**src/rtl/prbs_bit_source.sv**
```systemverilog
// rtl/prbs_bit_source.sv - selectable-polynomial PRBS bit source; define PRBS_ERR_INJECT_EN for single-bit error injection
module prbs_bit_source #(
    parameter int PERIOD_W = 32
) (
    input  logic                dac_clk,
    input  logic                reset_n,
    input  logic                enable,
    input  logic [2:0]          poly_sel,
    input  logic [30:0]         seed,
    input  logic                seed_load,
    input  logic [PERIOD_W-1:0] bit_period,
    input  logic                inject_err,
    output logic                prbs_bit_out,
    output logic                bit_strobe,
    output logic                seq_sync,
    output logic                running
);

    typedef enum logic [1:0] {
        IDLE = 2'd0,
        LOAD = 2'd1,
        RUN  = 2'd2
    } state_t;

    localparam logic [PERIOD_W-1:0] CNT_ONE = PERIOD_W'(1);

    state_t              state;
    state_t              state_next;
    logic [2:0]          poly_q;
    logic [30:0]         lfsr;
    logic [30:0]         seed_q;
    logic [PERIOD_W-1:0] cnt;
    logic [PERIOD_W-1:0] cnt_term;
    logic [4:0]          n_load;
    logic [4:0]          n_run;
    logic [4:0]          t_run;
    logic [30:0]         mask_load;
    logic [30:0]         mask_run;
    logic [30:0]         seed_masked;
    logic [30:0]         seed_eff;
    logic [30:0]         lfsr_next;
    logic                fb;
    logic                advance;
    logic                err_pend;

    // Register length N for a polynomial select; unused codes fall back to PRBS7.
    function automatic logic [4:0] poly_len(input logic [2:0] p);
        case (p)
            3'd1:    return 5'd9;
            3'd2:    return 5'd15;
            3'd3:    return 5'd23;
            3'd4:    return 5'd31;
            default: return 5'd7;
        endcase
    endfunction

    // Second feedback tap T for a polynomial select.
    function automatic logic [4:0] poly_tap(input logic [2:0] p);
        case (p)
            3'd1:    return 5'd5;
            3'd2:    return 5'd14;
            3'd3:    return 5'd18;
            3'd4:    return 5'd28;
            default: return 5'd6;
        endcase
    endfunction

    // Low-N-bits mask so every register bit above the active length stays zero.
    function automatic logic [30:0] len_mask(input logic [4:0] n);
        logic [31:0] m;
        m = (32'd1 << n) - 32'd1;
        return m[30:0];
    endfunction

    assign n_load      = poly_len(poly_sel);
    assign mask_load   = len_mask(n_load);
    assign seed_masked = seed & mask_load;
    // An all-zero seed would lock the LFSR, so substitute all-ones.
    assign seed_eff    = (seed_masked == '0) ? mask_load : seed_masked;

    assign n_run     = poly_len(poly_q);
    assign t_run     = poly_tap(poly_q);
    assign mask_run  = len_mask(n_run);
    assign fb        = lfsr[n_run - 5'd1] ^ lfsr[t_run - 5'd1];
    assign lfsr_next = {lfsr[29:0], fb} & mask_run;

    // A zero period behaves as one cycle per bit.
    assign cnt_term = (bit_period == '0) ? '0 : (bit_period - CNT_ONE);
    assign advance  = (state == RUN) && (cnt == cnt_term);
    assign running  = (state == RUN);

    // State register.
    always_ff @(posedge dac_clk or negedge reset_n) begin
        if (!reset_n) begin
            state <= IDLE;
        end else begin
            state <= state_next;
        end
    end

    // Next-state logic; dropping enable takes priority over a reload request.
    always_comb begin
        state_next = state;
        case (state)
            IDLE: begin
                if (enable) begin
                    state_next = LOAD;
                end
            end
            LOAD: begin
                state_next = RUN;
            end
            RUN: begin
                if (!enable) begin
                    state_next = IDLE;
                end else if (seed_load) begin
                    state_next = LOAD;
                end
            end
            default: begin
                state_next = IDLE;
            end
        endcase
    end

    // LFSR, bit-period counter and registered outputs; the output bit holds outside advances.
    always_ff @(posedge dac_clk or negedge reset_n) begin
        if (!reset_n) begin
            poly_q       <= 3'd0;
            lfsr         <= '1;
            seed_q       <= '1;
            cnt          <= '0;
            prbs_bit_out <= 1'b0;
            bit_strobe   <= 1'b0;
            seq_sync     <= 1'b0;
        end else begin
            bit_strobe <= 1'b0;
            seq_sync   <= 1'b0;
            case (state)
                LOAD: begin
                    poly_q <= poly_sel;
                    lfsr   <= seed_eff;
                    seed_q <= seed_eff;
                    cnt    <= '0;
                end
                RUN: begin
                    if (advance) begin
                        lfsr         <= lfsr_next;
                        prbs_bit_out <= fb ^ err_pend;
                        bit_strobe   <= 1'b1;
                        seq_sync     <= (lfsr_next == seed_q);
                        cnt          <= '0;
                    end else begin
                        cnt <= cnt + CNT_ONE;
                    end
                end
                default: begin
                end
            endcase
        end
    end

`ifdef PRBS_ERR_INJECT_EN
    // Pending-error flag: a pulse coinciding with an advance is kept for the following bit.
    always_ff @(posedge dac_clk or negedge reset_n) begin
        if (!reset_n) begin
            err_pend <= 1'b0;
        end else if (state == LOAD) begin
            err_pend <= 1'b0;
        end else if (advance) begin
            err_pend <= inject_err;
        end else if (inject_err) begin
            err_pend <= 1'b1;
        end
    end
`else
    logic unused_inject_err;
    assign unused_inject_err = inject_err;
    assign err_pend          = 1'b0;
`endif

endmodule

```
**config.mk**
```make
export PLATFORM = asap7
export DESIGN_NAME = prbs_bit_source
export DESIGN_NICKNAME = d
export VERILOG_FILES = /design/src/rtl/prbs_bit_source.sv
export SDC_FILE = /design/constraint.sdc
export NUM_CORES = 1
export LEC_CHECK = 0
export BUFFER_PORTS_ARGS = -buffer_cell BUFx2_ASAP7_75t_R
export CAP_MARGIN = 25
export CORE_AREA = 1 1 12.8 21.7
export CORNER = WC
export DETAILED_ROUTE_END_ITERATION = 10
export DIE_AREA = 0 0 13.8 22.7
export GPL_ROUTABILITY_DRIVEN = 0
export PLACE_DENSITY = 0.84
export SKIP_LAST_GASP = 1
export SLEW_MARGIN = 15
export SYNTH_ARGS = -nofsm -noshare
export SYNTH_HDL_FRONTEND = slang
export SYNTH_SLANG_ARGS = --single-unit
```
**constraint.sdc**
```tcl
# times in ps, capacitances in fF
create_clock -name dac_clk -period 750 [get_ports dac_clk]
set_clock_uncertainty 5 [all_clocks]
set_input_delay 37.5 -clock dac_clk [delete_from_list [all_inputs] [get_ports dac_clk]]
set_output_delay 37.5 -clock dac_clk [all_outputs]
set_load 0.5 [all_outputs]
```
* After elaboration in Yosys (flattened, before gate mapping) *
Index checks and enable logic that the tools add are counted.

storage, ports and cells
  register bits after elaboration = 102

cells by class
  add/sub/neg operators = 6
  magnitude comparators = 2
  eq/ne operators = 15
  shifts and indexed selects = 2
  mux-type cells = 21
  bitwise logic cells = 3
  reductions and logical operators = 8

operators by type and width
  cell                                                        count
  two-way mux 32 bit                                          2
  case mux 32 bit (2 select lines)                            1
  AND 31 bit                                                  2
  two-way mux 31 bit                                          2
  case mux 31 bit (2 select lines)                            1
  << shifter 1 x 5 -> 31 bit, first input constant            2
  subtractor 31 x 1 -> 31 bit, second input constant          2
  case mux 5 bit (4 select lines)                             3
  adder 32 x 1 -> 32 bit, second input constant               1
  == test 32 bit                                              1
  logical NOT 32 bit                                          1
  subtractor 32 x 1 -> 32 bit, second input constant          1
  == test 31 bit                                              1
  logical NOT 31 bit                                          1
  == test 3 x 2 -> 1 bit, second input constant               4
  less-than comparator 5 x 6 -> 1 bit, second input constant  2
  binary-select mux 1 bit (select 5 bit)                      2
  subtractor 5 x 1 -> 5 bit, second input constant            2
  == test 3 x 1 -> 1 bit, second input constant               2
  == test 3 bit, second input constant                        2
  two-way mux 1 bit                                           6
  two-way mux 2 bit                                           3
  case mux 2 bit (3 select lines)                             1
  AND reduction 2 bit                                         3
  other kinds (9)                                             9

* Logic depth before layout (Yosys ltp) *
Gate-level depths: netlist of run 1.

  depth after elaboration = 10
  gate-level depth with buffers = 16
  depth with buffers taken out = 10

* Worst setup path after synthesis of run 1 *
OpenSTA, ideal clock, no wires.

  kind = input to register
  from = input bit_period[0]
  to = register lfsr[6]
  library setup time = 39.1 ps
  arrival = 732.8 ps
  required time = 705.9 ps
  setup slack = -26.9 ps
  stages = 14
  buffers on the path = 4
  path through = BUFx6f OR5x1 BUFx6f OR3x1 OR3x1 BUFx6f OA211x2 AO21x1 OR5x1 OR5x1 OR3x2 BUFx6f OR4x1 NAND3x1

on the way
  word-level cells in the longest chain between the ends = 6

RTL lines
  item                                                               RTL line  source
  start, declared                                                    11        input logic [PERIOD_W-1:0] bit_period,
  subtractor 32 x 1 -> 32 bit or logical NOT 32 bit (tied branches)  88        assign cnt_term = (bit_period == '0) ? '0 : (bit_period - CNT_ONE);
  two-way mux 32 bit (*)                                             88
  == test 32 bit (*)                                                 89        assign advance = (state == RUN) && (cnt == cnt_term);
  logical AND 1 bit (*)                                              89
  inequality test 2 x 1 -> 1 bit (no source line) (*)                n/a
  AND reduction 2 bit (no source line) (*)                           n/a
  end signal, assigned                                               148       lfsr <= lfsr_next;
  end, declared                                                      30        logic [30:0] lfsr;

Mark *: on every way between the ends. The rest lies on a longest branch, timed or not.
A chain may end at the register's enable or synchronous reset.

* Final worst setup path of run 1 *
  from = register cnt[2]
  to = register cnt[31]

on the way
  word-level cells in the longest chain between the ends = 4

RTL lines
  item                                                            RTL line  source
  start, declared                                                 32        logic [PERIOD_W-1:0] cnt;
  start signal, assigned                                          154       cnt <= cnt + CNT_ONE;
  branches (longest 2 deep; another with adder 32 x 1 -> 32 bit)  n/a
  two-way mux 32 bit (*)                                          147       if (advance) begin
  case mux 32 bit (2 select lines) (*)                            139       case (state)

Mark *: on every way between the ends.

==> results of run 1 <==
area by class of cell:
type / count / area share [%]
Multi-Input combinational cell: 726 / 53.09
Sequential cell: 102 / 25.45
Tap cell: 152 / 2.918
Tie cell: 102 / 2.937
Clock buffer: 13 / 1.017
Inverter: 62 / 1.795
Clock inverter: 2 / 0.1152
Timing Repair Buffer: 250 / 12.68
synthesized netlist by cell type, drive strengths merged (2+ instances only):
cell,n
AND3,30
OA31,6
OAI21,32
OA21,54
OA22,4
BUF,71
AO22,8
AO32,7
NAND3,18
DFFASRHQN,102
NOR3,12
OR4,56
OR2,22
AO211,2
OAI22,9
XNOR2,48
INV,62
AOI21,37
AND2,61
AO221,9
OA211,13
AO21,58
AOI211,13
OA222,2
OR5,16
AND4,8
NOR2,67
XOR2,20
AND5,8
AOI22,7
NAND2,40
AOI221,2
OR3,55
layer usage:
| metal | part of all wire (%) | wire length (microns) | vias up |
|---|---|---|---|
| M7 | 0 | 0 | - |
| M6 | 0 | 0 | 0 |
| M5 | 4.4 | 133 | 0 |
| M4 | 8.4 | 255 | 73 |
| M3 | 58 | 1769 | 670 |
| M2 | 29 | 892 | 5647 |
| M1 | - | - | 3916 |
per-stage QoR:
| stage | std cells | TNS [ps] | worst slack, ps | utilization (%) |
|---|---|---|---|---|
| 6_report | 1409 | 0 | 12.80 | 62.89 |
| 5_1_grt | 1409 | -2.172 | -2.172 | 62.89 |
| 4_1_cts | 1404 | 0 | 5.605 | 62.74 |
| 3_5_place_dp | 1338 | -1402 | -39.57 | 60.48 |
| 3_3_place_gp | 1338 | -1241 | -35.84 | 60.48 |
| 2_1_floorplan | 1063 | -139.8 | -20.30 | - |
registers in the layout, indices dropped and copies added (netlist names):
register	cells
bit_strobe	1
cnt	32
lfsr	31
poly_q	3
prbs_bit_out	1
seed_q	31
seq_sync	1
state	2
cells in the final DEF (no fill, tap or decap), types with 4 or more instances in the layout:
cell	instances
NOR2x1	67
BUFx4	9
AO21x1	56
AOI21x1	37
BUFx6f	9
XNOR2x2	44
AOI211x1	13
OA31x2	6
OR2x2	22
INVx1	61
AND4x1	8
OA22x2	4
OA211x2	13
BUFx5	4
XOR2x2	20
BUFx2	224
DFFASRHQNx1	102
NAND2x1	40
NOR3x1	12
NAND3x1	18
OA21x2	54
AO22x1	8
AND2x2	61
AO221x1	9
AND3x1	30
TIEHIx1	102
AND5x1	8
OAI22x1	9
AOI22x1	7
OR4x1	56
OR3x1	54
XNOR2x1	4
OAI21x1	32
OR5x1	16
AO32x1	7
BUFx3	14
path summary, 6_finish.rpt:
check | from | to | slack (ps)
min in group asynchronous | reset_n | seed_q[27] | 13
setup / recovery | cnt[2] | cnt[31] | 13
setup reg to reg | cnt[2] | cnt[31] | 13
max in group asynchronous | reset_n | lfsr[5] | 498
hold / removal | seed[7] | seed_q[7] | 8
hold reg to reg | seed_q[8] | seed_q[8] | 83
worst min-delay path: stages:
cell and delay (ps):
BUFx2 28, OA21x2 37, NOR2x1 21, AOI21x1 17
power by group through the flow:
stage	registers (mW)	logic (mW)	clock network, mW
finish	0.147	0.181	0.0719
global route	0.148	0.188	0.0756
CTS	0.146	0.179	0.0719
detailed placement	0.149	0.175	0
global placement	0.149	0.173	0
floorplan	0.145	0.144	0
logic make-up after synthesis:
kind of cell    count (synthesis)
simple gates                  393
compound gates                265
buf+inv                       133
flops                         102
xor+xnor                       68
other cells                     1
repair_timing:
| item | in CTS | in global routing |
|---|---|---|
| endpoints found under the setup margin | 0 | 1 |
| setup buffers | 0 | 2 |
| hold endpoints to repair | 82 | 3 |
| hold buffers | 51 | 3 |
==> out/metrics.yaml, run 1 <==
timing:
  finalHoldViolCount: 0
  holdWs_ps: 8.257
  setup_viol: 0
  min_period_over_period_pct: 98.29
  period_needed_ps: 737.2
  tightest_slew_ps: 218.5
  slew_headroom_pct: 31.73
  slew_viol_final: 0
  clock.fmax_ghz: 1.356
clock_network:
  root_buffer: "BUFx4"
  clk_latency_ps: 102
  clk_pin_slew_worst_paths_ps: 42
  ctsResizeCount: 0
  cts_buffers: 9
  clockBufferDepth: 2
  cts_num_sinks: 102
  tritoncts: "done"
  cts-htree-levels: 3
detailed_routing:
  first_pass_iters: 4
  ant_nets: 0
  avgViaCountPerCell: 7.314
  drc: 0
  wl_per_cell_microns: 2.164
  via_count: 10306
  drt-initial-drc-count: 218
  wl_microns: 3049
floorplanning:
  die_w_microns: 13.80
  core_area_sq_um: 241.6
  initial_core_util_pct: 52.95
  fp-row-count: 76
  dieArea_sq_um: 313.3
  ios: 75
  chipHeight_microns: 22.70
status:
  status: "complete, no violations"
final_layout:
  design_area_sq_um: 151.9
  multi_input_area_sq_um: 80.64
  antennaDiodeCount: 0
  area_growth_pct: 18.78
  nFillCells: 1286
  drive_gt1_share_pct: 39.70
  seq_area_sq_um: 38.67
  nets: 1324
pwr:
  ir_drop_v: 0.0009244
  pwr-share-clk_pct: 18.0
  p_switching_uw: 155.9
  internal_power_uw: 241.9
  seq_power_share_pct: 36.7
  power_density_nw_per_um2: 2629
  combPwrFrac_pct: 45.3
  leakage_nw: 1560
  finalPower_uw: 399.4
  switching_share_pct: 39.04
setup_path:
  cp-start-kind: "flop"
  crit_arrival_ps: 805
  crit_type: "flop to flop"
  cp.required_ps: 818
  setup.worst_path.end_class: "flop"
  path_buf_inv: 0
  cpMaxStageDelayCell: "DFFASRHQNx1"
  path_cells: "OR4x1 > OR4x1 > OR5x1 > OR3x1 > OR4x1 > OR2x2 > OR5x1 > OR3x1 > XOR2x2 > AND2x2"
  critical_path.max_fanout: 4
  cp_common_cell: "OR4x1"
  path_depth: 10
  crit_family: "simple AND/OR/NAND/NOR gates"
  slowest_delay_ps: 99
  r2r_cells: 10
grt:
  grt_use_total_pct: 11.94
  use_m2_pct: 21.80
  grt_use_m4_pct: 1.760
  grt_pass1_wl_microns: 4794
  grt_overflow_total: 0
  grt_max_degree: 58
  top_usage_layer: "M3"
  grt_pass1_vias: 9872
  m3_usage_pct: 29.52
yosys:
  synth_fa_ha_area_share_pct: 0
  synth_cell_types: 43
  synthArstFlopShare_pct: 100.0
  ys_warn_count: 1
  syn_inst: 962
  synth_xor_area_share_pct: 8.573
  avgSynthCellArea_sq_um: 0.1329
  syn_area_sq_um: 127.9
  synth_compound_area_share_pct: 24.60
  synth_comb_area_leader: "simple AND/OR/NAND/NOR gates"
  synth_seq_area_share_pct: 30.23
  synth-simple-area-share_pct: 29.88
  synthFlopType: "DFFASRHQNx1"
  yosysTopAreaCellShare_pct: 30.23
  ys_top_cells_by_area: "DFFASRHQNx1 (30%), XNOR2x2 (5.5%), NOR2x1 (4.6%), OR4x1 (4.5%), OA21x2 (4.3%)"
  synth-seq-cells: 102
  yosysTopAreaCell: "DFFASRHQNx1"
min_path:
  hp-class: "primary input to flop"
  hold_depth: 4
run:
  cap_viol_max_count: 0
placement:
  port_buffers: 73
  place_area_sq_um: 146.1
  dp_hpwl_microns: 2338
Note: power is estimated with default switching activity, not from simulation.
==> inputs of run 2 (changes only) <==
--- a/config.mk
+++ b/config.mk
@@ -12,7 +12,7 @@
 export DETAILED_ROUTE_END_ITERATION = 10
 export DIE_AREA = 0 0 13.8 22.7
 export GPL_ROUTABILITY_DRIVEN = 0
-export PLACE_DENSITY = 0.84
+export PLACE_DENSITY = 0.72
 export SKIP_LAST_GASP = 1
 export SLEW_MARGIN = 15
 export SYNTH_ARGS = -nofsm -noshare
==> run 2 against run 1 <==
Non-clock buffer count up 4. Critical path depth grew 1. Design area rose by 0.33%. Count of clock-buffer cells in the layout unchanged.
==> out/metrics.yaml, run 2 (synthesis results as in run 1) <==
status:
  status: "complete, no violations"  # unchanged
pwr:
  power_density_nw_per_um2: 2627  # was 2629 nW/um^2
  ir_drop_v: 0.001018  # was 0.0009244 V
  leakage_nw: 1575  # was 1560 nW
placement:
  dp_cells: 1340  # was 1338
  port_buffers: 73  # unchanged
  dp_hpwl_microns: 2325  # was 2338 microns
clock_network:
  cts-htree-levels: 3  # unchanged
  cts_num_sinks: 102  # unchanged
  root_buffer: "BUFx4"  # unchanged
  ctsResizeCount: 0  # unchanged
  clk_latency_ps: 101  # was 102 ps
  clk_pin_slew_worst_paths_ps: 43  # was 42 ps
  cts_buffers: 9  # unchanged
  clockBufferDepth: 2  # unchanged
  tritoncts: "done"  # unchanged
final_layout:
  reg_top3: "cnt (32), lfsr (31), seed_q (31)"  # unchanged
  largest_reg_flops: 32  # unchanged
  drive_gt1_share_pct: 39.89  # was 39.70%
  largest_register: "cnt"  # unchanged
  seq_area_sq_um: 38.67  # unchanged
  antennaDiodeCount: 0  # unchanged
  nFillCells: 1378  # was 1286
  nets: 1328  # was 1324
  mostFrequentLayoutCell: "BUFx2"  # unchanged
  layout_common_cells: "BUFx2 (223), DFFASRHQNx1 (102), TIEHIx1 (102)"  # was BUFx2 (224), DFFASRHQNx1 (102), TIEHIx1 (102)
  multi_input_area_sq_um: 80.64  # unchanged
  layout.cells.non_filler: 1413  # was 1409
  area_growth_pct: 19.16  # was 18.78%
timing:
  period_needed_ps: 736.0  # was 737.2 ps
  finalHoldViolCount: 0  # unchanged
  slew_viol_final: 0  # unchanged
  setup_viol: 0  # unchanged
  min_period_over_period_pct: 98.13  # was 98.29%
  holdWs_ps: 9.927  # was 8.257 ps
  tightest_slew_ps: 238.0  # was 218.5 ps
  clock.fmax_ghz: 1.359  # was 1.356 GHz
  slew_headroom_pct: 25.63  # was 31.73%
setup_path:
  reg2reg_from: "cnt[2]"  # unchanged
  critical_path.max_fanout: 4  # unchanged
  crit_arrival_ps: 806  # was 805 ps
  cp.required_ps: 820  # was 818 ps
  critPathLaunch: "cnt[2]"  # unchanged
  cp_common_cell: "OR4x1"  # unchanged
  cp-start-kind: "flop"  # unchanged
  cpMaxStageDelayCell: "DFFASRHQNx1"  # unchanged
  rrSetupSlack_ps: 14  # was 13 ps
  crit_type: "flop to flop"  # unchanged
  path_buf_inv: 1  # was 0
  slowest_delay_ps: 100  # was 99 ps
  path_cells: "OR4x1 > OR4x1 > OR5x1 > OR3x1 > OR4x1 > OR2x2 > OR5x1 > BUFx3 > NOR3x1 > AO22x1 > AO32x1"  # was OR4x1 > OR4x1 > OR5x1 > OR3x1 > OR4x1 > OR2x2 > OR5x1 > OR3x1 > XOR2x2 > AND2x2
  crit_family: "simple AND/OR/NAND/NOR gates"  # unchanged
  setup.worst_path.end_class: "flop"  # unchanged
run:
  cap_viol_max_count: 0  # unchanged
grt:
  grt_max_degree: 52  # was 58
  grt_pass1_wl_microns: 4770  # was 4794 microns
  grt_pass1_vias: 9446  # was 9872
  grt_overflow_total: 0  # unchanged
  grt_use_total_pct: 12.00  # was 11.94%
detailed_routing:
  drt-initial-drc-count: 199  # was 218
  drc: 0  # unchanged
  via_count: 10199  # was 10306
  wl_per_cell_microns: 2.156  # was 2.164 microns
  first_pass_iters: 4  # unchanged
  wl_microns: 3047  # was 3049 microns
  ant_nets: 0  # unchanged
  avgViaCountPerCell: 7.218  # was 7.314
floorplanning:
  chipHeight_microns: 22.70  # unchanged
  fp-row-count: 76  # unchanged
  die_w_microns: 13.80  # unchanged
  initial_core_util_pct: 52.95  # unchanged
  core_area_sq_um: 241.6  # unchanged
  ios: 75  # unchanged
  dieArea_sq_um: 313.3  # unchanged
min_path:
  hp-class: "primary input to asynchronous set/reset pin"  # was primary input to flop
[run 2: cell types whose count changed in the layout (fill, tap and decap cells not counted), sizes merged]
cell	change
BUF	+4
[run 2: worst register-to-register path, stage by stage, from the launching register on]
cell,delay [ps]
DFFASRHQNx1,100
OR4x1,76
OR4x1,68
OR5x1,80
OR3x1,53
OR4x1,67
OR2x2,48
OR5x1,79
BUFx3,38
NOR3x1,20
AO22x1,40
AO32x1,37
[run 2: layer usage]
metal  part of all wire (%)  wire length, microns  vias to the layer above  global-route usage [%]
M1                        -                     -                     3923                       -
M2                       31                   942                     5706                   22.90
M3                       60                  1822                      504                   29.58
M5                      2.6                    79                        0                   3.095
M6                        0                     0                        0                       0
M4                      6.7                   203                       66                   1.911
M7                        0                     0                        -                       0
[run 2: per-stage QoR]
| stage | instance area (sq um) | setup WS [ps] | setup TNS (ps) | total power, mW | util, % |
|---|---|---|---|---|---|
| after floorplan | 132.5 | -20.30 | -139.8 | 0.2897 | - |
| after global placement | 146.4 | -26.62 | -826.5 | 0.3235 | 60.62 |
| after detailed placement | 146.4 | -29.12 | -840.9 | 0.3256 | 60.62 |
| after CTS | 152.0 | 2.384 | 0 | 0.4002 | 62.93 |
| after global routing | 152.4 | -1.003 | -1.003 | 0.4143 | 63.09 |
| final | 152.4 | 14.04 | 0 | 0.4003 | 63.09 |
[run 2: report_power, final]
part / total (mW) / leakage, nW / switching [mW] / internal [mW]
logic: 0.181 / 1330 / 0.0905 / 0.0894
registers: 0.147 / 216 / 0.0241 / 0.122
clock network: 0.0724 / 30.1 / 0.0413 / 0.0311
total: 0.400 / 1570 / 0.156 / 0.243
[run 2: cell type report]
cell class | count | area share [%]
Clock inverter | 2 | 0.1052
Inverter | 62 | 1.789
Clock buffer | 13 | 1.033
Tie cell | 102 | 2.927
Multi-Input combinational cell | 726 | 52.91
Sequential cell | 102 | 25.37
Timing Repair Buffer | 254 | 12.95
Tap cell | 152 | 2.908
[run 2: what timing repair did]
action | 4_1_cts | 5_1_grt
hold buffers | 53 | 2
endpoints found under the hold margin | 88 | 2
endpoints found under the setup margin | 0 | 1
setup buffers | 0 | 3
[run 2: worst paths after layout]
| path | end | depth (start not counted) |
|---|---|---|
| worst max-delay path | cnt[30] | 11 |
| worst min-delay path | seed_q[27] | 3 |
| worst max register to register | cnt[30] | 11 |
| worst min register to register | seed_q[7] | 1 |
| max in group asynchronous | lfsr[5] | 4 |
| min in group dac_clk | poly_q[0] | 4 |
==> inputs of run 3 (changes only) <==
--- a/config.mk
+++ b/config.mk
@@ -5,15 +5,15 @@
 export SDC_FILE = /design/constraint.sdc
 export NUM_CORES = 1
 export LEC_CHECK = 0
-export BUFFER_PORTS_ARGS = -buffer_cell BUFx2_ASAP7_75t_R
 export CAP_MARGIN = 25
 export CORE_AREA = 1 1 12.8 21.7
 export CORNER = WC
 export DETAILED_ROUTE_END_ITERATION = 10
 export DIE_AREA = 0 0 13.8 22.7
+export DONT_BUFFER_PORTS = 1
 export GPL_ROUTABILITY_DRIVEN = 0
-export PLACE_DENSITY = 0.72
-export SKIP_LAST_GASP = 1
+export GPL_TIMING_DRIVEN = 0
+export PLACE_DENSITY = 0.7
 export SLEW_MARGIN = 15
 export SYNTH_ARGS = -nofsm -noshare
 export SYNTH_HDL_FRONTEND = slang
==> run 3 against run 2 <==
Via count is essentially flat. Worst setup slack lost 7.3 ps. Final cell count shrank 5.1%. Global-route usage grew 0.86 points. Sequential cell count is the same. Core utilization shrank 2.2 points. Critical endpoint is now cnt[31]. Largest power group unchanged.
==> out/metrics.yaml, run 3 (synthesis results as in run 1) <==
run:
  cap_viol_max_count: 0  # unchanged
pwr:
  power_density_nw_per_um2: 2715  # was 2627 nW/um^2
  leakage_nw: 1489  # was 1575 nW
  finalPower_uw: 399.3  # was 400.3 uW
  ir_drop_v: 0.0009232  # was 0.001018 V
setup_path:
  cp-start-kind: "flop"  # unchanged
  slowest_delay_ps: 102  # was 100 ps
  crit_family: "simple AND/OR/NAND/NOR gates"  # unchanged
  path_depth: 10  # was 11
  r2r_cells: 10  # was 11
  path_cells: "OR4x1 > OR4x1 > OR5x1 > OR3x1 > OR4x1 > OR2x2 > OR5x1 > OR3x1 > XOR2x2 > AND2x2"  # was OR4x1 > OR4x1 > OR5x1 > OR3x1 > OR4x1 > OR2x2 > OR5x1 > BUFx3 > NOR3x1 > AO22x1 > AO32x1
  regToRegEndpoint: "cnt[31]"  # was cnt[30]
  cp.required_ps: 819  # was 820 ps
  rrSetupSlack_ps: 7  # was 14 ps
  crit_type: "flop to flop"  # unchanged
  cp_common_cell: "OR4x1"  # unchanged
  reg2reg_from: "cnt[2]"  # unchanged
  critical_path.max_fanout: 4  # unchanged
  critPathLaunch: "cnt[2]"  # unchanged
  cpMaxStageDelayCell: "DFFASRHQNx1"  # unchanged
  crit_arrival_ps: 813  # was 806 ps
  crit_path_end: "cnt[31]"  # was cnt[30]
  setup.worst_path.end_class: "flop"  # unchanged
  path_buf_inv: 0  # was 1
final_layout:
  layout.cells.non_filler: 1341  # was 1413
  nFillCells: 1421  # was 1378
  area_growth_pct: 15.00  # was 19.16%
  layout_common_cells: "BUFx2 (161), DFFASRHQNx1 (102), TIEHIx1 (102)"  # was BUFx2 (223), DFFASRHQNx1 (102), TIEHIx1 (102)
  drive_gt1_share_pct: 36.25  # was 39.89%
  reg_top3: "cnt (32), lfsr (31), seed_q (31)"  # unchanged
  largest_reg_flops: 32  # unchanged
  multi_input_area_sq_um: 80.70  # was 80.64 sq um
  nets: 1255  # was 1328
  seq_area_sq_um: 38.67  # unchanged
  largest_register: "cnt"  # unchanged
  design_area_sq_um: 147.1  # was 152.4 sq um
  mostFrequentLayoutCell: "BUFx2"  # unchanged
  antennaDiodeCount: 0  # unchanged
floorplanning:
  initial_core_util_pct: 52.95  # unchanged
  ios: 75  # unchanged
  chipHeight_microns: 22.70  # unchanged
  fp-row-count: 76  # unchanged
  core_area_sq_um: 241.6  # unchanged
  dieArea_sq_um: 313.3  # unchanged
  die_w_microns: 13.80  # unchanged
timing:
  finalHoldViolCount: 0  # unchanged
  holdWs_ps: 4.174  # was 9.927 ps
  slew_viol_final: 0  # unchanged
  setup_viol: 0  # unchanged
  fin_setup_tns_ps: 0  # unchanged
  period_needed_ps: 743.3  # was 736.0 ps
  tightest_slew_ps: 154.3  # was 238.0 ps
  min_period_over_period_pct: 99.10  # was 98.13%
  slew_headroom_pct: 51.79  # was 25.63%
  clock.fmax_ghz: 1.345  # was 1.359 GHz
  rsz0062_at_grt: "true"
detailed_routing:
  wl_per_cell_microns: 2.478  # was 2.156 microns
  drc: 0  # unchanged
  avgViaCountPerCell: 7.604  # was 7.218
  wl_microns: 3323  # was 3047 microns
  first_pass_iters: 4  # unchanged
  drt-initial-drc-count: 192  # was 199
  ant_nets: 0  # unchanged
  via_count: 10197  # was 10199
clock_network:
  clk_pin_slew_worst_paths_ps: 50  # was 43 ps
  tritoncts: "done"  # unchanged
  cts_num_sinks: 102  # unchanged
  clk_latency_ps: 104  # was 101 ps
  root_buffer: "BUFx4"  # unchanged
  cts-htree-levels: 3  # unchanged
  cts_buffers: 9  # unchanged
  clockBufferDepth: 2  # unchanged
grt:
  grt_pass1_vias: 9643  # was 9446
  grt_pass1_wl_microns: 5020  # was 4770 microns
  grt_use_total_pct: 12.85  # was 12.00%
  grt_max_degree: 84  # was 52
  grt_overflow_total: 0  # unchanged
placement:
  dp_cells: 1215  # was 1340
  port_buffers: 0  # was 73
  place_area_sq_um: 136.9  # was 146.4 sq um
  dp_hpwl_microns: 2553  # was 2325 microns
status:
  status: "complete, no violations"  # unchanged
min_path:
  hp-class: "primary input to flop"  # was primary input to asynchronous set/reset pin
==> run 3: area by class of cell <==
type                       count  area share (%)
timing repair buffer         110           5.769
sequential                   102           26.29
tie                          102           3.033
inverter                      62           1.844
multi-input combinational    726           54.87
clock buffer                  11          0.7236
tap                          152           3.013
clock inverter                 5          0.2875
buffer                        71           4.173
==> run 3: timing repair <==
| action | in CTS | in global routing |
|---|---|---|
| endpoints found under the hold margin | 168 | 39 |
| endpoints found under the setup margin | 5 | 4 |
| hold buffers | 93 | 5 |
| pin swaps | 4 | 2 |
| setup buffers | 8 | 3 |
==> run 3: worst min-delay path by stage <==
stage          startpoint       end  slack, ps  depth (start not counted)
2_1_floorplan     reset_n   lfsr[0]        -10                          0
6_report         seed[19]  lfsr[19]          4                          4
5_1_grt           seed[3]   lfsr[3]       0.06                          4
3_5_place_dp      reset_n  lfsr[30]          4                          0
3_3_place_gp      reset_n  lfsr[30]          7                          0
4_1_cts          seed[19]  lfsr[19]        0.9                          4
==> run 3: worst register-to-register path, delay by kind of cell, from the launching register on <==
kind / cells / stage delay [ps]
and+or+nand+nor: 9 / 559
DFF: 1 / 102
xor gates and xnor gates: 1 / 51
==> run 3: per-layer routing <==
metal	global-route usage [%]	vias to the layer above	wire (microns)
M1	-	3777	-
M2	21.77	5764	981
M3	32.85	562	1981
M4	2.640	94	227
M5	4.205	0	133
M6	0	0	0
M7	0	-	0
==> run 3: report_power, final <==
part	switching (mW)	total [mW]	internal, mW
Combinational	0.0934	0.187	0.0922
Sequential	0.0234	0.146	0.122
Clock	0.0448	0.0665	0.0216
==> run 3: per-stage QoR <==
stage          setup WS, ps  utilization, %
2_1_floorplan        -20.30               -
3_3_place_gp         -106.8           56.67
3_5_place_dp         -104.9           56.67
4_1_cts             -0.2202           60.41
5_1_grt              -4.164           60.89
6_report              6.723           60.89
